This design was run with modified .lib files in place of the original ASAP7 PDK's. Gate delays, capacitances and power were changed (see the excerpt below), so these are not the results of the original ASAP7. The PDK's .lef, .gds and wire RC files are unchanged.

$ cat src/rtl/tx_port_arbiter.sv
// Packet-atomic round-robin arbiter: merges four FWFT input FIFOs into one TX FIFO,
// one whole frame at a time, with a mid-frame stall timeout and frame/abort counters.
module tx_port_arbiter #(
  parameter logic [15:0] StallTimeout = 16'd1024
) (
  input  logic        sys_clk,
  input  logic        sys_rst,
  input  logic [71:0] in0_dout,
  input  logic [71:0] in1_dout,
  input  logic [71:0] in2_dout,
  input  logic [71:0] in3_dout,
  input  logic        in0_empty,
  input  logic        in1_empty,
  input  logic        in2_empty,
  input  logic        in3_empty,
  output logic        in0_rd_en,
  output logic        in1_rd_en,
  output logic        in2_rd_en,
  output logic        in3_rd_en,
  output logic [71:0] out_din,
  output logic        out_wr_en,
  input  logic        out_afull,
  output logic [1:0]  grant,
  output logic        busy,
  output logic [15:0] frame_cnt,
  output logic [15:0] abort_cnt
);

  typedef enum logic [1:0] {
    IDLE,
    XFER,
    ABORT,
    DISCARD
  } state_t;

  state_t      state;
  logic [1:0]  rr;
  logic [15:0] stall_cnt;

  logic [3:0]  empty_vec;
  logic [71:0] dout_vec [4];
  logic        sel_empty;
  logic [71:0] sel_dout;
  logic        sel_last;
  logic        pop;
  logic [3:0]  rd_vec;
  logic [1:0]  pick;
  logic        found;

  assign empty_vec   = {in3_empty, in2_empty, in1_empty, in0_empty};
  assign dout_vec[0] = in0_dout;
  assign dout_vec[1] = in1_dout;
  assign dout_vec[2] = in2_dout;
  assign dout_vec[3] = in3_dout;

  assign sel_empty = empty_vec[grant];
  assign sel_dout  = dout_vec[grant];
  assign sel_last  = (sel_dout[71:64] != 8'hff);

  // Only the granted input is ever popped; TX backpressure is ignored while discarding.
  always_comb begin
    pop = 1'b0;
    if (sys_rst) begin
      case (state)
        XFER:    pop = !sel_empty && !out_afull;
        DISCARD: pop = !sel_empty;
        default: pop = 1'b0;
      endcase
    end
  end

  assign rd_vec    = pop ? (4'b0001 << grant) : 4'b0000;
  assign in0_rd_en = rd_vec[0];
  assign in1_rd_en = rd_vec[1];
  assign in2_rd_en = rd_vec[2];
  assign in3_rd_en = rd_vec[3];

  always_comb begin
    pick  = rr;
    found = 1'b0;
    for (int k = 0; k < 4; k++) begin
      logic [1:0] idx;
      idx = rr + k[1:0];
      if (!found && !empty_vec[idx]) begin
        pick  = idx;
        found = 1'b1;
      end
    end
  end

  assign busy = (state != IDLE);

  always_ff @(posedge sys_clk) begin
    if (!sys_rst) begin
      state     <= IDLE;
      rr        <= 2'd0;
      grant     <= 2'd0;
      stall_cnt <= 16'd0;
      out_din   <= 72'h0;
      out_wr_en <= 1'b0;
      frame_cnt <= 16'd0;
      abort_cnt <= 16'd0;
    end else begin
      out_wr_en <= 1'b0;
      case (state)
        IDLE: begin
          stall_cnt <= 16'd0;
          if (found) begin
            grant <= pick;
            state <= XFER;
          end
        end
        XFER: begin
          if (pop) begin
            out_din   <= sel_dout;
            out_wr_en <= 1'b1;
            stall_cnt <= 16'd0;
            if (sel_last) begin
              frame_cnt <= frame_cnt + 16'd1;
              rr        <= grant + 2'd1;
              state     <= IDLE;
            end
          end else if (stall_cnt >= StallTimeout) begin
            state <= ABORT;
          end else if (sel_empty) begin
            stall_cnt <= stall_cnt + 16'd1;
          end
        end
        // The almost-full margin guarantees room for the terminator word.
        ABORT: begin
          out_din   <= 72'h0;
          out_wr_en <= 1'b1;
          abort_cnt <= abort_cnt + 16'd1;
          stall_cnt <= 16'd0;
          state     <= DISCARD;
        end
        DISCARD: begin
          if (pop && sel_last) begin
            rr    <= grant + 2'd1;
            state <= IDLE;
          end
        end
        default: state <= IDLE;
      endcase
    end
  end

endmodule
$ cat config.mk
export PLATFORM = asap7
export DESIGN_NAME = tx_port_arbiter
export DESIGN_NICKNAME = d
export VERILOG_FILES = /design/src/rtl/tx_port_arbiter.sv
export SDC_FILE = /design/constraint.sdc
export NUM_CORES = 1
export LEC_CHECK = 0
export BUFFER_PORTS_ARGS = -buffer_cell BUFx2_ASAP7_75t_R
export CAP_MARGIN = 10
export CORE_ASPECT_RATIO = 0.5
export CORE_UTILIZATION = 40
export CORNER = TC
export DETAILED_ROUTE_END_ITERATION = 6
export PLACE_DENSITY_LB_ADDON = 0.25
export SYNTH_ARGS = -nofsm -noshare
export SYNTH_HDL_FRONTEND = slang
export SYNTH_SLANG_ARGS = --single-unit
export TC_NLDM_LIB_FILES = /design/modified/asap7sc7p5t_AO_RVT_TT_nldm_211120.lib /design/modified/asap7sc7p5t_INVBUF_RVT_TT_nldm_220122.lib /design/modified/asap7sc7p5t_OA_RVT_TT_nldm_211120.lib /design/modified/asap7sc7p5t_SIMPLE_RVT_TT_nldm_211120.lib /design/modified/asap7sc7p5t_SEQ_RVT_TT_nldm_220123.lib
export TNS_END_PERCENT = 10
$ cat constraint.sdc
# times in ps, capacitances in fF
create_clock -name sys_clk -period 980 [get_ports sys_clk]
set_clock_uncertainty 20 [all_clocks]
set_input_delay 98 -clock sys_clk [delete_from_list [all_inputs] [get_ports sys_clk]]
set_output_delay 98 -clock sys_clk [all_outputs]
set_load 10 [all_outputs]
$ cat asap7_excerpts/config.mk
# From asap7/config.mk (excerpt)
# A value set with ?= is a default, which the design's own settings replace.
export DONT_USE_CELLS          = *x1p*_ASAP7* *xp*_ASAP7*
export DONT_USE_CELLS          += SDF* ICG*
export IO_PLACER_H             ?= M4
export IO_PLACER_V             ?= M5
export PLACE_DENSITY ?= 0.60
export MIN_ROUTING_LAYER       ?= M2
export MIN_CLK_ROUTING_LAYER   ?= M4
export MAX_ROUTING_LAYER       ?= M7
$ cat asap7_excerpts/tech.lef
# From asap7/lef/asap7_tech_1x_201209.lef (excerpt)
LAYER M1
  TYPE ROUTING ;
  DIRECTION VERTICAL ;
  PITCH 0.036 ;
  WIDTH 0.018 ;
END M1
LAYER M2
  TYPE ROUTING ;
  DIRECTION HORIZONTAL ;
  WIDTH 0.018 ;
  PITCH 0.045 0.036 ;
END M2
LAYER M3
  TYPE ROUTING ;
  DIRECTION VERTICAL ;
  PITCH 0.036 ;
  WIDTH 0.018 ;
END M3
LAYER M4
  TYPE ROUTING ;
  DIRECTION HORIZONTAL ;
  PITCH 0.048 ;
  WIDTH 0.024 ;
END M4
LAYER M5
  TYPE ROUTING ;
  DIRECTION VERTICAL ;
  PITCH 0.048 ;
  WIDTH 0.024 ;
END M5
LAYER M6
  TYPE ROUTING ;
  DIRECTION HORIZONTAL ;
  PITCH 0.064 ;
  WIDTH 0.032 ;
END M6
LAYER M7
  TYPE ROUTING ;
  DIRECTION VERTICAL ;
  PITCH 0.064 ;
  WIDTH 0.032 ;
  TYPE ROUTING ;
  DIRECTION VERTICAL ;
END M7
# From asap7/lef/asap7sc7p5t_28_R_1x_220121a.lef (excerpt)
SITE asap7sc7p5t
  CLASS CORE ;
  SIZE 0.054 BY 0.270 ;
END asap7sc7p5t
$ cat asap7_excerpts/setRC.tcl
# From asap7/setRC.tcl (excerpt)
# kohm/um and fF/um, for estimates until the routed wires are extracted.
set_layer_rc -layer M2 -resistance 4.62311E-02 -capacitance 1.84542E-01
set_layer_rc -layer M3 -resistance 3.63251E-02 -capacitance 1.53955E-01
set_layer_rc -layer M4 -resistance 2.03083E-02 -capacitance 1.89434E-01
set_layer_rc -layer M5 -resistance 1.93005E-02 -capacitance 1.71593E-01
set_layer_rc -layer M6 -resistance 1.18619E-02 -capacitance 1.76146E-01
set_layer_rc -layer M7 -resistance 1.25311E-02 -capacitance 1.47030E-01
set_wire_rc -signal -resistance 3.23151E-02 -capacitance 1.73323E-01
set_wire_rc -clock -resistance 5.13971E-02 -capacitance 1.44549E-01
$ cat asap7_excerpts/modified/cells.lib
/* modified .lib: these are not the original PDK's values */
/* An excerpt, not the whole library; the values are the modified ones that the flow read. It holds,
   for a selection of cell families, the type with the most total area after synthesis of the first
   run. Some cells of the worst setup path after synthesis of the first run are included. Some of
   that path's arcs have their delay table, with only the index points near the path's slews and
   loads. Of an arc's conditions, only those that set its delay on the path are kept. Further tables
   are examples, with their first few index points only. All files have the units and conditions of
   the first. Other cells, attributes and tables are omitted. */
/* /design/modified/asap7sc7p5t_AO_RVT_TT_nldm_211120.lib (modified) */
library (asap7sc7p5t_AO_RVT_TT_nldm_211120) {
  delay_model : table_lookup;
  capacitive_load_unit (1,ff);
  leakage_power_unit : "1pW";
  time_unit : "1ps";
  voltage_unit : "1V";
  nom_voltage : 0.7;
  lu_table_template (delay_template_7x7_x1) {
    variable_1 : input_net_transition;
    variable_2 : total_output_net_capacitance;
  }
  cell (AO21x1_ASAP7_75t_R) {
    area : 0.08748;
    leakage_power () {
      value : 86.1464;
    }
    pin (Y) {
      direction : output;
      function : "(A1 * A2) + (B)";
      max_capacitance : 46.08;
      timing () {
        related_pin : "A1";
        timing_sense : positive_unate;
        timing_type : combinational;
        cell_rise (delay_template_7x7_x1) {
          index_1 ("5, 10");
          index_2 ("0.72, 1.44, 2.88");
          values ( \
            "20.5308, 24.5604, 31.8827", \
            "21.895, 25.9227, 33.2383" \
          );
        }
      }
    }
    pin (A1) {
      direction : input;
      capacitance : 0.472621;
    }
    pin (A2) {
      direction : input;
      capacitance : 0.484517;
    }
    pin (B) {
      direction : input;
      capacitance : 0.485126;
    }
  }
}
/* /design/modified/asap7sc7p5t_INVBUF_RVT_TT_nldm_220122.lib (modified) */
library (asap7sc7p5t_INVBUF_RVT_TT_nldm_211120) {
  lu_table_template (delay_template_7x7_x1) {
    variable_1 : input_net_transition;
    variable_2 : total_output_net_capacitance;
  }
  cell (BUFx2_ASAP7_75t_R) {
    area : 0.0729;
    leakage_power () {
      value : 95.4982;
    }
    pin (Y) {
      direction : output;
      function : "A";
      max_capacitance : 92.16;
      timing () {
        related_pin : "A";
        timing_sense : positive_unate;
        timing_type : combinational;
        cell_rise (delay_template_7x7_x1) {
          index_1 ("10, 20, 40");
          index_2 ("2.88, 5.76, 11.52");
          values ( \
            "21.7788, 27.8133, 39.0906", \
            "25.0047, 30.9044, 42.1791", \
            "30.4192, 36.3804, 47.7034" \
          );
        }
      }
    }
    pin (A) {
      direction : input;
      capacitance : 0.518251;
    }
  }
  cell (INVx1_ASAP7_75t_R) {
    area : 0.04374;
    leakage_power () {
      value : 21.9983;
    }
    pin (Y) {
      direction : output;
      function : "!A";
      max_capacitance : 46.08;
      timing () {
        related_pin : "A";
        timing_sense : negative_unate;
        timing_type : combinational;
        cell_rise (delay_template_7x7_x1) {
          index_1 ("5, 10");
          index_2 ("1.44, 2.88");
          values ( \
            "13.5809, 21.4942", \
            "16.0299, 23.8918" \
          );
        }
      }
    }
    pin (A) {
      direction : input;
      capacitance : 0.551736;
    }
  }
}
/* /design/modified/asap7sc7p5t_OA_RVT_TT_nldm_211120.lib (modified) */
library (asap7sc7p5t_OA_RVT_TT_nldm_211120) {
  lu_table_template (delay_template_7x7_x1) {
    variable_1 : input_net_transition;
    variable_2 : total_output_net_capacitance;
  }
  power_lut_template (power_template_7x7_x1) {
    variable_1 : input_transition_time;
    variable_2 : total_output_net_capacitance;
  }
  cell (OA211x2_ASAP7_75t_R) {
    area : 0.11664;
    leakage_power () {
      value : 68.1318;
    }
    pin (Y) {
      direction : output;
      function : "(A1 * B * C) + (A2 * B * C)";
      max_capacitance : 92.16;
      timing () {
        related_pin : "A2";
        timing_sense : positive_unate;
        timing_type : combinational;
        cell_rise (delay_template_7x7_x1) {
          index_1 ("10, 20, 40, 80");
          index_2 ("1.44, 2.88");
          values ( \
            "26.4047, 30.4598", \
            "29.3908, 33.4763", \
            "34.896, 38.9268", \
            "42.5059, 46.6696" \
          );
        }
      }
      timing () {
        related_pin : "B";
        timing_sense : positive_unate;
        timing_type : combinational;
        when : "(A1 * !A2 * C)";
        cell_rise (delay_template_7x7_x1) {
          index_1 ("5, 10, 20, 40");
          index_2 ("1.44, 2.88, 5.76");
          values ( \
            "26.3442, 30.4075, 37.1878", \
            "27.5964, 31.6556, 38.4395", \
            "29.9404, 33.9976, 40.7749", \
            "34.5697, 38.5521, 45.368" \
          );
        }
      }
      internal_power () {
        related_pin : "C";
        when : "(!A1 * A2 * B)";
        rise_power (power_template_7x7_x1) {
          index_1 ("5, 10, 20");
          index_2 ("1.44, 2.88, 5.76");
          values ( \
            "0.173328, 0.179022, 0.186296", \
            "0.171513, 0.177335, 0.185108", \
            "0.17022, 0.175595, 0.182902" \
          );
        }
      }
    }
    pin (A1) {
      direction : input;
      capacitance : 0.434402;
    }
    pin (A2) {
      direction : input;
      capacitance : 0.460048;
    }
    pin (B) {
      direction : input;
      capacitance : 0.350493;
    }
    pin (C) {
      direction : input;
      capacitance : 0.359964;
    }
  }
}
/* /design/modified/asap7sc7p5t_SIMPLE_RVT_TT_nldm_211120.lib (modified) */
library (asap7sc7p5t_SIMPLE_RVT_TT_nldm_211120) {
  lu_table_template (delay_template_7x7_x1) {
    variable_1 : input_net_transition;
    variable_2 : total_output_net_capacitance;
  }
  power_lut_template (power_template_7x7_x1) {
    variable_1 : input_transition_time;
    variable_2 : total_output_net_capacitance;
  }
  cell (AND3x1_ASAP7_75t_R) {
    area : 0.08748;
    leakage_power () {
      value : 50.38;
    }
    pin (Y) {
      direction : output;
      function : "(A * B * C)";
      max_capacitance : 46.08;
      timing () {
        related_pin : "C";
        timing_sense : positive_unate;
        timing_type : combinational;
        cell_rise (delay_template_7x7_x1) {
          index_1 ("20, 40, 80");
          index_2 ("5.76, 11.52, 23.04");
          values ( \
            "64.8294, 95.6946, 157.031", \
            "69.0784, 99.9782, 161.31", \
            "75.6775, 106.68, 168.052" \
          );
        }
      }
    }
    pin (A) {
      direction : input;
      capacitance : 0.642833;
    }
    pin (B) {
      direction : input;
      capacitance : 0.602786;
    }
    pin (C) {
      direction : input;
      capacitance : 0.601996;
    }
  }
  cell (NAND2x1_ASAP7_75t_R) {
    area : 0.08748;
    leakage_power () {
      value : 49.2672;
    }
    pin (Y) {
      direction : output;
      function : "(!A) + (!B)";
      max_capacitance : 46.08;
      timing () {
        related_pin : "A";
        timing_sense : negative_unate;
        timing_type : combinational;
        cell_rise (delay_template_7x7_x1) {
          index_1 ("5, 10, 20");
          index_2 ("0.72, 1.44");
          values ( \
            "7.57528, 9.73915", \
            "8.82752, 11.0624", \
            "11.498, 13.6908" \
          );
        }
      }
      internal_power () {
        related_pin : "B";
        rise_power (power_template_7x7_x1) {
          index_1 ("5, 10, 20");
          index_2 ("0.72, 1.44");
          values ( \
            "0.190017, 0.197576", \
            "0.182542, 0.188464", \
            "0.175147, 0.179653" \
          );
        }
      }
    }
    pin (A) {
      direction : input;
      capacitance : 1.00008;
    }
    pin (B) {
      direction : input;
      capacitance : 1.00023;
    }
  }
  cell (NOR2x1_ASAP7_75t_R) {
    area : 0.08748;
    leakage_power () {
      value : 59.9058;
    }
    pin (Y) {
      direction : output;
      function : "(!A * !B)";
      max_capacitance : 46.08;
      timing () {
        related_pin : "A";
        timing_sense : negative_unate;
        timing_type : combinational;
        cell_rise (delay_template_7x7_x1) {
          index_1 ("5, 10");
          index_2 ("0.72, 1.44, 2.88");
          values ( \
            "7.40693, 9.64603, 14.0571", \
            "8.60691, 10.8637, 15.2977" \
          );
        }
      }
    }
    pin (A) {
      direction : input;
      capacitance : 0.971319;
    }
    pin (B) {
      direction : input;
      capacitance : 0.986665;
    }
  }
  cell (OR2x2_ASAP7_75t_R) {
    area : 0.08748;
    pin (Y) {
      direction : output;
      function : "(A) + (B)";
      max_capacitance : 92.16;
      timing () {
        related_pin : "A";
        timing_sense : positive_unate;
        timing_type : combinational;
        cell_rise (delay_template_7x7_x1) {
          index_1 ("5, 10, 20, 40");
          index_2 ("1.44, 2.88");
          values ( \
            "19.8115, 23.424", \
            "21.7005, 25.3301", \
            "25.3062, 28.8889", \
            "31.6308, 35.254" \
          );
        }
      }
    }
    pin (A) {
      direction : input;
      capacitance : 0.390172;
    }
    pin (B) {
      direction : input;
      capacitance : 0.400988;
    }
  }
  cell (OR3x1_ASAP7_75t_R) {
    area : 0.08748;
    leakage_power () {
      value : 54.3326;
    }
    pin (Y) {
      direction : output;
      function : "(A) + (B) + (C)";
      max_capacitance : 46.08;
    }
    pin (A) {
      direction : input;
      capacitance : 0.455462;
    }
    pin (B) {
      direction : input;
      capacitance : 0.425858;
    }
    pin (C) {
      direction : input;
      capacitance : 0.426078;
    }
  }
  cell (XNOR2x2_ASAP7_75t_R) {
    area : 0.16038;
    leakage_power () {
      value : 153.749;
    }
    pin (Y) {
      direction : output;
      function : "(A * B) + (!A * !B)";
      max_capacitance : 92.16;
      timing () {
        related_pin : "A";
        timing_sense : positive_unate;
        timing_type : combinational;
        when : "B";
        cell_rise (delay_template_7x7_x1) {
          index_1 ("5, 10");
          index_2 ("1.44, 2.88, 5.76");
          values ( \
            "18.0987, 21.1532, 26.3985", \
            "19.053, 22.107, 27.3535" \
          );
        }
      }
    }
    pin (A) {
      direction : input;
      capacitance : 1.10883;
    }
    pin (B) {
      direction : input;
      capacitance : 1.072;
    }
  }
}
/* /design/modified/asap7sc7p5t_SEQ_RVT_TT_nldm_220123.lib (modified) */
library (asap7sc7p5t_SEQ_RVT_TT_nldm_220123) {
  lu_table_template (delay_template_7x7) {
    variable_1 : input_net_transition;
    variable_2 : total_output_net_capacitance;
  }
  power_lut_template (passive_power_template_7x1) {
    variable_1 : input_transition_time;
  }
  cell (DFFHQNx1_ASAP7_75t_R) {
    area : 0.2916;
    leakage_power () {
      value : 121.761;
    }
    pin (QN) {
      direction : output;
      function : "IQN";
      max_capacitance : 46.08;
      timing () {
        related_pin : "CLK";
        timing_sense : non_unate;
        timing_type : rising_edge;
        cell_rise (delay_template_7x7) {
          index_1 ("5, 10");
          index_2 ("0.72, 1.44");
          values ( \
            "52.9807, 58.4871", \
            "54.9308, 60.4434" \
          );
        }
      }
    }
    pin (CLK) {
      direction : input;
      capacitance : 0.479483;
      internal_power () {
        when : "(!D * !QN)";
        fall_power (passive_power_template_7x1) {
          index_1 ("5, 10, 20");
          values ( \
            "0.70582, 0.701598, 0.694342" \
          );
        }
      }
    }
    pin (D) {
      direction : input;
      capacitance : 0.56441;
    }
    ff (IQN,IQNN) {
      clocked_on : "CLK";
      next_state : "!D";
    }
  }
}
# results with the modified .lib
The excerpt's cells in the synthesized netlist of the first run

Instances and area:

| library cell     | number | total area (µm²) |
|---|---|---|
| DFFHQNx1         | 127    | 37.033 |
| OA211x2          | 157    | 18.312 |
| NAND2x1          | 164    | 14.347 |
| INVx1            | 266    | 11.635 |
| OR3x1            | 89     | 7.786 |
| BUFx2            | 78     | 5.686 |
| XNOR2x2          | 17     | 2.726 |
| AND3x1           | 29     | 2.537 |
| AO21x1           | 11     | 0.962 |
| OR2x2            | 9      | 0.787 |
| NOR2x1           | 7      | 0.612 |
| other types (20) | 157    | 17.904 |
| total            | 1111   | 120.329 |

Slew, load and delay along the worst setup path after synthesis of the first run

No wires, ideal clock.

Path kind: input to output
Arrival at the input port: 98.0 ps

Arcs:

| library cell | timing arc | transitions | slew at the input (ps) | fanout | output load (fF) | arc delay (ps) |
|---|---|---|---|---|---|---|
| INVx1        | A->Y       | fall->rise  | 0.0                    | 4      | 1.81             | 13.2 |
| OA211x2      | A2->Y      | rise->rise  | 24.3                   | 4      | 2.52             | 33.6 |
| OR2x2        | A->Y       | rise->rise  | 18.9                   | 3      | 2.07             | 26.5 |
| OA211x2      | B->Y       | rise->rise  | 14.6                   | 1      | 0.52             | 26.1 |
| BUFx2        | A->Y       | rise->rise  | 10.5                   | 8      | 4.77             | 25.9 |
| AND3x1       | C->Y       | rise->rise  | 24.2                   | 1      | 10.00            | 88.5 |

Data arrival time: 311.7 ps
Data required time: 862.0 ps
Setup slack: 550.3 ps

# results with the modified .lib
==> insert_results.sql, run 1 <==
INSERT INTO impl_metrics (metric_group, metric, value, unit) VALUES
('outcome', 'outcome', 'complete, but fails checks', ''),
('outcome', 'violations', 'max-slew violations', ''),
('sta', 'final-hold-violation-count', '0', ''),
('synthesis', 'total_of_flip_flops_plus_latches_after_synthesis', '127', ''),
('sta', 'timing_worst_slew_pin_value', '330', 'ps'),
('floorplan', 'design.die.area', '378', 'µm²'),
('sta', 'fin_setup_tns', '0', 'ps'),
('drt', 'antenna_violating_nets_post_route', '0', ''),
('floorplan', 'start_util', '0.405', ''),
('drt', 'top_signal_layer_used', 'M5', ''),
('global_routing', 'grt_pass1_wl', '5.08', 'mm'),
('synthesis', 'ys_dominant_reg_cell', 'DFFHQNx1_ASAP7_75t_R', ''),
('drt', 'detail_route_m4_wl', '259', 'µm'),
('synthesis', 'yosys.area.top_type_share', '0.308', ''),
('final_layout', 'drive_above_1_share', '0.453', ''),
('clock_network', 'worstSkewPairLatency', '77', 'ps'),
('global_routing', 'grt_overflow', '0', ''),
('power', 'worst_ir_drop_on_vdd', '1400', 'µV'),
('clock_network', 'numClockSinks', '127', ''),
('sta', 'whs', '35.2', 'ps'),
('setup_path', 'crit_path_max_incr_delay', '133', 'ps'),
('power', 'pwr_density_cell', '3600', 'nW/µm²'),
('clock_network', 'cts_hold_buffers', '0', ''),
('drt', 'route.detailed.wl_per_inst', '2.12', 'µm'),
('clock_network', 'path_clk_slew', '12', 'ps'),
('clock_network', 'clock_tree.htree_level_count', '4', ''),
('synthesis', 'post_synth_inst_count', '1111', ''),
('sta', 'max-slew-margin-rel', '-0.0312', ''),
('sta', 'finalWorstPathRequiredPeriod', '724', 'ps'),
('drt', 'drt-m2-wl', '1.09', 'mm'),
('setup_path', 'cp-end-kind', 'output pin', ''),
('sta', 'finalMaxSlewViolations', '24', ''),
('sta', 'timing.fmax', '1380', 'MHz'),
('final_layout', 'area.growth.synth_to_final', '28.9', '%'),
('placement', 'place_hpwl', '2.58', 'mm'),
('clock_network', 'cts_buffers', '17', ''),
('setup_path', 'worst-endpoint-required', '862', 'ps'),
('flow_run', 'cap_violations', '0', ''),
('synthesis', 'yosysUniqueCellTypes', '31', ''),
('synthesis', 'synth_area_per_cell', '0.108', 'µm²'),
('final_layout', 'layout_commonest_cell', 'BUFx2_ASAP7_75t_R', ''),
('drt', 'wl_m3', '1.53', 'mm'),
('global_routing', 'grt_use_total', '0.104', ''),
('floorplan', 'die_width', '26.5', 'µm'),
('clock_network', 'cts.repair.resized', '0', ''),
('clock_network', 'cts_root_buf', 'BUFx8_ASAP7_75t_R', ''),
('sta', 'rsz0062_at_grt', 'no', ''),
('drt', 'routed_wire_length', '3.31', 'mm'),
('drt', 'drt_iter0_drc', '280', ''),
('floorplan', 'fp.dieH', '14.3', 'µm'),
('global_routing', 'vias_in_the_first_global_route', '10596', ''),
('sta', 'setup-violations-final', '0', ''),
('synthesis', 'postSynth.asyncResetShare', '0', ''),
('clock_network', 'cts_tree', 'built', ''),
('floorplan', 'io-pin-count', '407', ''),
('worst_hold_path', 'min-delay-start', 'out_din[4]', ''),
('sta', 'final_min_period_over_clock_period', '0.739', ''),
('final_layout', 'mostFrequentLayoutCells', 'BUFx2_ASAP7_75t_R, INVx1_ASAP7_75t_R, NAND2x1_ASAP7_75t_R, OA211x2_ASAP7_75t_R, DFFHQNx1_ASAP7_75t_R', ''),
('worst_hold_path', 'min_delay_path_depth', '1', ''),
('worst_hold_path', 'min_delay_worst_endpoint', 'out_din[4]', ''),
('setup_path', 'stages_on_worst_setup_path', '7', ''),
('final_layout', 'n_fill_cell', '1613', ''),
('clock_network', 'cts.path.max_buffers', '2', ''),
('drt', 'dr_total_vias', '10900', ''),
('power', 'p_leak', '82.0', 'nW'),
('synthesis', 'synth.area.top_cells', 'DFFHQNx1_ASAP7_75t_R, OA211x2_ASAP7_75t_R, NAND2x1_ASAP7_75t_R', ''),
('global_routing', 'grt_start_max_net_pins', '125', ''),
('floorplan', 'core', '297', 'µm²'),
('setup_path', 'arrival', '606', 'ps'),
('setup_path', 'cp_cell_sequence', 'BUFx3 -> INVx3 -> OA211x2 -> OR2x2 -> OA211x2 -> AND3x1 -> BUFx2', ''),
('setup_path', 'r2r_end', 'frame_cnt[13]', '');
sequential cells by signal, summed over array words and instances (netlist names):
register / flops
grant: 2
state: 2
out_wr_en: 1
abort_cnt: 16
frame_cnt: 16
rr: 2
stall_cnt: 16
out_din: 72
cell usage after synthesis (all sizes together) (7+ instances only):
cell,number
OA211,157
OR3,89
OR5,7
OAI21,75
AO21,11
AND3,29
OR4,8
AND2,28
OR2,9
INV,267
DFFHQN,127
BUF,81
NAND2,164
NOR2,7
XNOR2,17
kinds of logic after synthesis:
group,after synthesis,synth area share
buffers and inverters,348,0.147
XOR/XNOR,19,0.0253
AND/OR/NAND/NOR,353,0.264
flip-flops,127,0.308
AO/OA/AOI/OAI,264,0.256
worst max path at each step:
stage | startpoint | slack [ps] | endpoint
after floorplan | in3_empty | 550 | in0_rd_en
after global placement | grant[1] | 295 | frame_cnt[13]
after detailed placement | grant[1] | 284 | frame_cnt[13]
after CTS | grant[1] | 254 | in0_rd_en
after global routing | grant[1] | 228 | in0_rd_en
final | grant[1] | 256 | in0_rd_en
routing by layer:
layer / GRT usage / up-vias
M2: 0.201 / 5413
M1: - / 4306
M3: 0.201 / 772
M6: 0 / 0
M5: 0.0825 / 0
M7: 0 / -
M4: 0.0282 / 409
per-stage QoR:
step	instance area, µm²	utilization	worst slack (ps)	instances
CTS	155	0.522	254	1563
global route	155	0.522	228	1563
global placement	147	0.496	295	1531
detailed placement	147	0.496	284	1531
floorplan	120	-	550	1111
finish	155	0.522	256	1563
layout make-up:
type / instances / area (µm²) / share of cell area
Clock buffer: 22 / 6.44 / 0.0415
Tap cell: 90 / 2.62 / 0.0169
Clock inverter: 10 / 1.41 / 0.00912
Sequential cell: 127 / 37.1 / 0.239
Multi-Input combinational cell: 636 / 65.7 / 0.423
Inverter: 267 / 11.7 / 0.0756
Timing Repair Buffer: 411 / 30.2 / 0.195
power breakdown:
part           leakage (nW)  internal [W]  switching (W)  total (W)
clock                  7.62      0.000148      0.0000777   0.000226
sequential             14.9      0.000203     0.00000704   0.000210
combinational          59.5     0.0000564      0.0000657   0.000122
total                  82.0      0.000408       0.000150   0.000558
Power figures use the tool's default switching activity.
==> run 2, diff against run 1 <==
Clock period 980 ps to 660 ps, I/O delays scaled along.
# results with the modified .lib
==> run 2 against run 1 <==
The flow now finishes without violations. Setup slack worse by 130 ps. Non-clock buffer count up 6. Clock-buffer cell count down 3. Power up 46%. Clock power increased by 41%. Worst hold slack got worse by 18 ps. Cell count up 0.38%. Routed wire length up 1.1%. Final area rose by 0.38%. Critical path depth fell by 1. Global-route usage increased by 0.10 points. Sequential cell count stayed put.
==> insert_results.sql, run 2 (synthesis gave the netlist of run 1 again) <==
INSERT INTO impl_metrics (metric_group, metric, value, unit) VALUES
('final_layout', 'largest_register_ffs', '72', ''),
('floorplan', 'placement_rows', '45', ''),
('drt', 'drc', '0', ''),
('clock_network', 'path_clk_slew', '12', 'ps'),
('floorplan', 'io-pin-count', '407', ''),
('drt', 'drt_iter0_drc', '325', ''),
('drt', 'drt-m2-wl', '1.08', 'mm'),
('clock_network', 'cts_root_buf', 'BUFx8_ASAP7_75t_R', ''),
('floorplan', 'start_util', '0.405', ''),
('floorplan', 'die_width', '26.5', 'µm'),
('sta', 'rsz0062_at_grt', 'no', ''),
('global_routing', 'grt_overflow', '0', ''),
('drt', 'dr.pass1.iters', '4', ''),
('placement', 'place_hpwl', '2.65', 'mm'),
('power', 'worst_ir_drop_on_vdd', '2530', 'µV'),
('sta', 'timing_worst_slew_pin_value', '248', 'ps'),
('sta', 'setup-violations-final', '0', ''),
('setup_path', 'arrival', '445', 'ps'),
('drt', 'dr_total_vias', '10965', ''),
('clock_network', 'cts_buffers', '17', ''),
('global_routing', 'grtUsagem4', '0.0369', ''),
('placement', 'port_buffers', '406', ''),
('setup_path', 'cpMaxStageDelayCell', 'OA211x2_ASAP7_75t_R', ''),
('clock_network', 'cts.path.max_buffers', '2', ''),
('global_routing', 'globalRoutem3Util', '0.204', ''),
('final_layout', 'nets', '1761', ''),
('worst_hold_path', 'type_of_the_worst_min_delay_path', 'input pin to register', ''),
('drt', 'antenna_violating_nets_post_route', '0', ''),
('placement', 'routabilityCongestion', '0.589', ''),
('sta', 'final_min_period_over_clock_period', '0.804', ''),
('sta', 'finalWorstPathRequiredPeriod', '531', 'ps'),
('final_layout', 'drive_above_1_share', '0.455', ''),
('clock_network', 'numClockSinks', '127', ''),
('power', 'total_power', '0.000814', 'W'),
('setup_path', 'critPathTopFamily', 'compound AO/OA/AOI/OAI gates', ''),
('final_layout', 'layout_commonest_cell', 'BUFx2_ASAP7_75t_R', ''),
('final_layout', 'mostFrequentLayoutCells', 'BUFx2_ASAP7_75t_R, INVx1_ASAP7_75t_R, NAND2x1_ASAP7_75t_R, OA211x2_ASAP7_75t_R, DFFHQNx1_ASAP7_75t_R', ''),
('final_layout', 'register_bank_with_the_most_flops', 'out_din', ''),
('global_routing', 'busiest_layer', 'M3', ''),
('setup_path', 'critical_path.most_common_cell', 'OA211x2_ASAP7_75t_R', ''),
('power', 'pwr_density_cell', '5220', 'nW/µm²'),
('setup_path', 'cp_cell_sequence', 'BUFx3 -> OA211x2 -> OR2x2 -> OA211x2 -> AND3x1 -> BUFx2', ''),
('final_layout', 'n_antenna_cell', '0', ''),
('setup_path', 'cp-end-kind', 'output pin', ''),
('global_routing', 'grt_use_total', '0.105', ''),
('clock_network', 'cts_tree', 'built', ''),
('floorplan', 'core', '297', 'µm²'),
('clock_network', 'clock_tree.htree_level_count', '4', ''),
('clock_network', 'cts_hold_buffers', '0', ''),
('global_routing', 'vias_in_the_first_global_route', '10771', ''),
('floorplan', 'fp.dieH', '14.3', 'µm'),
('sta', 'fin_setup_tns', '0', 'ps'),
('power', 'p_leak', '83.2', 'nW'),
('drt', 'routed_wire_length', '3.34', 'mm'),
('global_routing', 'grt_util_m2', '0.202', ''),
('sta', 'max-slew-margin-rel', '0.224', ''),
('setup_path', 'cp_num_buf_inv', '2', ''),
('floorplan', 'design.die.area', '378', 'µm²'),
('drt', 'detail_route.vias_per_cell', '6.99', ''),
('final_layout', 'n_fill_cell', '1625', ''),
('setup_path', 'crit_path_max_incr_delay', '77', 'ps'),
('drt', 'route.detailed.wl_per_inst', '2.13', 'µm'),
('final_layout', 'area.growth.synth_to_final', '29.4', '%'),
('setup_path', 'critical_path_peak_fanout', '76', ''),
('setup_path', 'crit_path_start_kind', 'register', ''),
('final_layout', 'regArea', '37.1', 'µm²'),
('sta', 'final-hold-violation-count', '0', ''),
('flow_run', 'cap_violations', '0', ''),
('drt', 'detail_route_m4_wl', '308', 'µm'),
('sta', 'timing.fmax', '1880', 'MHz'),
('clock_network', 'cts_post_setup_buffers_inserted', '0', ''),
('setup_path', 'worst-endpoint-required', '574', 'ps'),
('outcome', 'outcome', 'finished, final reports clean', ''),
('clock_network', 'worstSkewPairLatency', '78', 'ps'),
('sta', 'finalMaxSlewViolations', '0', ''),
('clock_network', 'cts.repair.resized', '0', ''),
('drt', 'wl_m3', '1.56', 'mm'),
('setup_path', 'timing_worst_setup_path_type', 'register to output pin', ''),
('final_layout', 'multi_input_area', '65.7', 'µm²'),
('final_layout', 'layout.core_utilization', '0.524', ''),
('global_routing', 'grt_pass1_wl', '5.14', 'mm'),
('global_routing', 'grt_start_max_net_pins', '156', '');
[run 2: cell count changes in the layout (fill, tap and decap cells not counted)]
cell                      before  now
BUFx3_ASAP7_75t_R              2    7
INVx3_ASAP7_75t_R              2    6
BUFx2_ASAP7_75t_R            408  406
BUFx24_ASAP7_75t_R             2    3
BUFx6f_ASAP7_75t_R             3    2
CKINVDCx5p33_ASAP7_75t_R       2    1
INVx4_ASAP7_75t_R              4    3
INVx6_ASAP7_75t_R              3    4
[run 2: metrics by stage]
step                      instance area, µm²  worst slack, ps  std cells  hold slack [ps]
after floorplan                          120              236       1111             33.5
after global placement                   148              135       1535             35.5
after detailed placement                 148              132       1535             35.6
after CTS                                155              127       1567             14.1
after global routing                     156              113       1569             14.8
final                                    156              129       1569             17.1
[run 2: worst min-delay path, cell delays in order]
cell	delay, ps
BUFx2_ASAP7_75t_R	16
OAI21x1_ASAP7_75t_R	10
AO21x1_ASAP7_75t_R	24
OAI22x1_ASAP7_75t_R	10
[run 2: layer usage]
metal | up-vias | part of all wire
M1 | 4318 | -
M6 | 0 | 0
M7 | - | 0
M4 | 407 | 0.092
M3 | 782 | 0.47
M2 | 5456 | 0.32
M5 | 2 | 0.12
[run 2: power by group]
part | internal (W) | leakage [nW] | total [W] | switching, W
clock network | 0.000203 | 7.12 | 0.000318 | 0.000115
logic | 0.0000855 | 61.2 | 0.000185 | 0.0000997
registers | 0.000301 | 14.9 | 0.000310 | 0.00000891
total | 0.000590 | 83.2 | 0.000814 | 0.000224
[run 2: path summary, 6_finish.rpt]
check	from	to	slack [ps]	cells past startpoint
max	grant[1]	in0_rd_en	129	6
min	in0_dout[67]	out_din[67]	17	4
max reg2reg	grant[1]	frame_cnt[13]	134	7
min reg2reg	out_din[45]	out_din[45]	35	1
[run 2: layout make-up]
type / instances / area share
multi-input combinational: 636 / 0.422
sequential: 127 / 0.238
timing repair buffer: 417 / 0.201
inverter: 267 / 0.0753
clock buffer: 19 / 0.0376
tap: 90 / 0.0169
clock inverter: 13 / 0.00908
==> run 3, diff against run 2 <==
Clock period 660 ps to 470 ps, I/O delays scaled along.
# results with the modified .lib
==> run 3 against run 2 <==
The run now ends with max-slew violations unresolved. Non-clock buffer count is 25 higher. Setup slack worse by 120 ps. Clock power rose by 67%. Clock-buffer cell count rose by 10. Critical path depth unchanged. Power grew 51%. Die area stayed put. Cell count rose by 1.6%. Sequential share of layout area down 0.41 points.
==> insert_results.sql, run 3 (synthesis gave the netlist of run 1 again) <==
INSERT INTO impl_metrics (metric_group, metric, value, unit) VALUES
('floorplan', 'die_width', '26.5', 'µm'),
('sta', 'finalMaxSlewViolations', '139', ''),
('final_layout', 'register_bank_with_the_most_flops', 'out_din', ''),
('clock_network', 'cts.path.max_buffers', '2', ''),
('clock_network', 'worstSkewPairLatency', '77', 'ps'),
('final_layout', 'layout.core_utilization', '0.533', ''),
('setup_path', 'critical_path.most_common_cell', 'OA211x2_ASAP7_75t_R', ''),
('clock_network', 'clock_tree.htree_level_count', '4', ''),
('global_routing', 'grt_overflow', '0', ''),
('setup_path', 'stages_on_worst_setup_path', '6', ''),
('sta', 'setup-violations-final', '0', ''),
('setup_path', 'reg2regPathDepth', '5', ''),
('setup_path', 'timing_worst_setup_path_type', 'register to output pin', ''),
('drt', 'detail_route_m4_wl', '251', 'µm'),
('final_layout', 'layout_commonest_cell', 'BUFx2_ASAP7_75t_R', ''),
('final_layout', 'multi_input_area', '65.7', 'µm²'),
('drt', 'dr_total_vias', '10947', ''),
('power', 'pwr_density_cell', '7760', 'nW/µm²'),
('final_layout', 'drive_above_1_share', '0.464', ''),
('placement', 'place_hpwl', '2.68', 'mm'),
('power', 'p_leak', '85.8', 'nW'),
('floorplan', 'start_util', '0.405', ''),
('setup_path', 'cpMaxStageDelayCell', 'DFFHQNx2_ASAP7_75t_R', ''),
('clock_network', 'path_clk_slew', '11', 'ps'),
('outcome', 'violations', 'max-slew violations', ''),
('final_layout', 'n_antenna_cell', '0', ''),
('placement', 'port_buffers', '406', ''),
('setup_path', 'crit_start', 'grant[1]', ''),
('power', 'worst_ir_drop_on_vdd', '2810', 'µV'),
('drt', 'antenna_violating_nets_post_route', '0', ''),
('setup_path', 'arrival', '389', 'ps'),
('floorplan', 'placement_rows', '45', ''),
('final_layout', 'largest_register_ffs', '72', ''),
('placement', 'placed_cells', '1541', ''),
('drt', 'drc', '0', ''),
('placement', 'routabilityCongestion', '0.588', ''),
('setup_path', 'crit_path_start_kind', 'register', ''),
('floorplan', 'fp.dieH', '14.3', 'µm'),
('sta', 'final-hold-violation-count', '0', ''),
('setup_path', 'worst-endpoint-required', '403', 'ps'),
('drt', 'wl_m3', '1.57', 'mm'),
('sta', 'max-slew-margin-rel', '-0.220', ''),
('placement', 'placedInstanceArea', '148', 'µm²'),
('flow_run', 'cap_violations', '0', ''),
('global_routing', 'grt_pass1_wl', '5.16', 'mm'),
('clock_network', 'cts_root_buf', 'BUFx8_ASAP7_75t_R', ''),
('setup_path', 'cp_num_buf_inv', '2', ''),
('setup_path', 'regToRegStartpoint', 'grant[0]', ''),
('setup_path', 'cp-end-kind', 'output pin', ''),
('setup_path', 'critical_path_peak_fanout', '43', ''),
('final_layout', 'n_fill_cell', '1636', ''),
('sta', 'timing_worst_slew_pin_value', '390', 'ps'),
('drt', 'route.detailed.wl_per_inst', '2.10', 'µm'),
('setup_path', 'cp_cell_sequence', 'BUFx6f -> OA211x2 -> OR2x2 -> OA211x2 -> AND3x1 -> BUFx2', ''),
('sta', 'final_min_period_over_clock_period', '0.971', ''),
('drt', 'routed_wire_length', '3.35', 'mm'),
('final_layout', 'final_cell_count_without_fillers', '1594', ''),
('final_layout', 'area.growth.synth_to_final', '31.7', '%'),
('setup_path', 'r2r_end', 'out_din[39]', ''),
('final_layout', 'regArea', '37.1', 'µm²'),
('sta', 'rsz0062_at_grt', 'no', ''),
('clock_network', 'numClockSinks', '127', ''),
('clock_network', 'cts.repair.resized', '0', ''),
('worst_hold_path', 'min-delay-start', 'in2_dout[29]', ''),
('setup_path', 'timing.critical_path.to', 'in0_rd_en', ''),
('setup_path', 'ff2ff_setup_slack', '24', 'ps'),
('sta', 'finalWorstPathRequiredPeriod', '456', 'ps'),
('drt', 'detail_route.vias_per_cell', '6.87', ''),
('global_routing', 'vias_in_the_first_global_route', '10697', ''),
('clock_network', 'cts_tree', 'built', ''),
('floorplan', 'core', '297', 'µm²'),
('sta', 'fin_setup_tns', '0', 'ps'),
('global_routing', 'grt_use_total', '0.105', ''),
('setup_path', 'crit_path_max_incr_delay', '74', 'ps'),
('drt', 'drt_iter0_drc', '278', ''),
('drt', 'drt-m2-wl', '1.12', 'mm'),
('final_layout', 'nets', '1786', ''),
('sta', 'timing.fmax', '2190', 'MHz'),
('final_layout', 'mostFrequentLayoutCells', 'BUFx2_ASAP7_75t_R, INVx1_ASAP7_75t_R, NAND2x1_ASAP7_75t_R, OA211x2_ASAP7_75t_R, DFFHQNx1_ASAP7_75t_R', ''),
('floorplan', 'io-pin-count', '407', ''),
('global_routing', 'grt_start_max_net_pins', '129', ''),
('clock_network', 'cts_post_setup_buffers_inserted', '0', ''),
('setup_path', 'critPathTopFamily', 'compound AO/OA/AOI/OAI gates', ''),
('drt', 'dr.pass1.iters', '4', ''),
('worst_hold_path', 'type_of_the_worst_min_delay_path', 'input pin to register', ''),
('final_layout', 'final_cell_area', '158', 'µm²'),
('clock_network', 'cts_buffers', '17', ''),
('floorplan', 'design.die.area', '378', 'µm²'),
('outcome', 'outcome', 'complete, but fails checks', '');
## run 3: worst min-delay path, cell delays in order
cell and delay [ps]:
BUFx2_ASAP7_75t_R 15, NAND2x1_ASAP7_75t_R 5, OA211x2_ASAP7_75t_R 20, OR3x1_ASAP7_75t_R 17, OAI21x1_ASAP7_75t_R 7
## run 3: cell type report
| type | count | share of cell area |
|---|---|---|
| sequential | 127 | 0.234 |
| tap | 90 | 0.0166 |
| clock buffer | 29 | 0.0514 |
| timing repair buffer | 442 | 0.207 |
| multi-input combinational | 636 | 0.414 |
| inverter | 267 | 0.0740 |
| clock inverter | 3 | 0.00304 |
## run 3: per-stage QoR
stage          worst slack (ps)  power, W  hold WS, ps
6_report                   13.6   0.00123        0.998
5_1_grt                   0.470   0.00126        0.169
4_1_cts                    10.1   0.00123        0.104
3_5_place_dp               32.9  0.000704         35.7
3_3_place_gp               37.0  0.000702         35.3
2_1_floorplan              46.3  0.000632         33.5
## run 3: routing by layer
metal	GRT usage	share of wire	up-vias
M2	0.205	0.34	5438
M7	0	0	-
M4	0.0263	0.075	408
M6	0	0	0
M3	0.207	0.47	733
M1	-	-	4368
M5	0.0788	0.12	0
## run 3: where the power goes
group	switching, W	internal, W	total, W
Sequential	0.00000880	0.000424	0.000432
Combinational	0.000145	0.000122	0.000267
Clock	0.000151	0.000379	0.000530
Total	0.000305	0.000925	0.00123
## run 3: how the worst min path moves through the flow
stage	end	cells past startpoint
floorplan	stall_cnt[11]	1
global placement	out_din[39]	1
CTS	out_din[42]	5
global route	out_din[53]	5
detailed placement	out_din[42]	1
finish	out_din[29]	5
## run 3: repair_timing
action | CTS | global route
endpoints found under the setup margin | 0 | 0
hold buffers | 13 | 8
hold endpoints to repair | 11 | 7
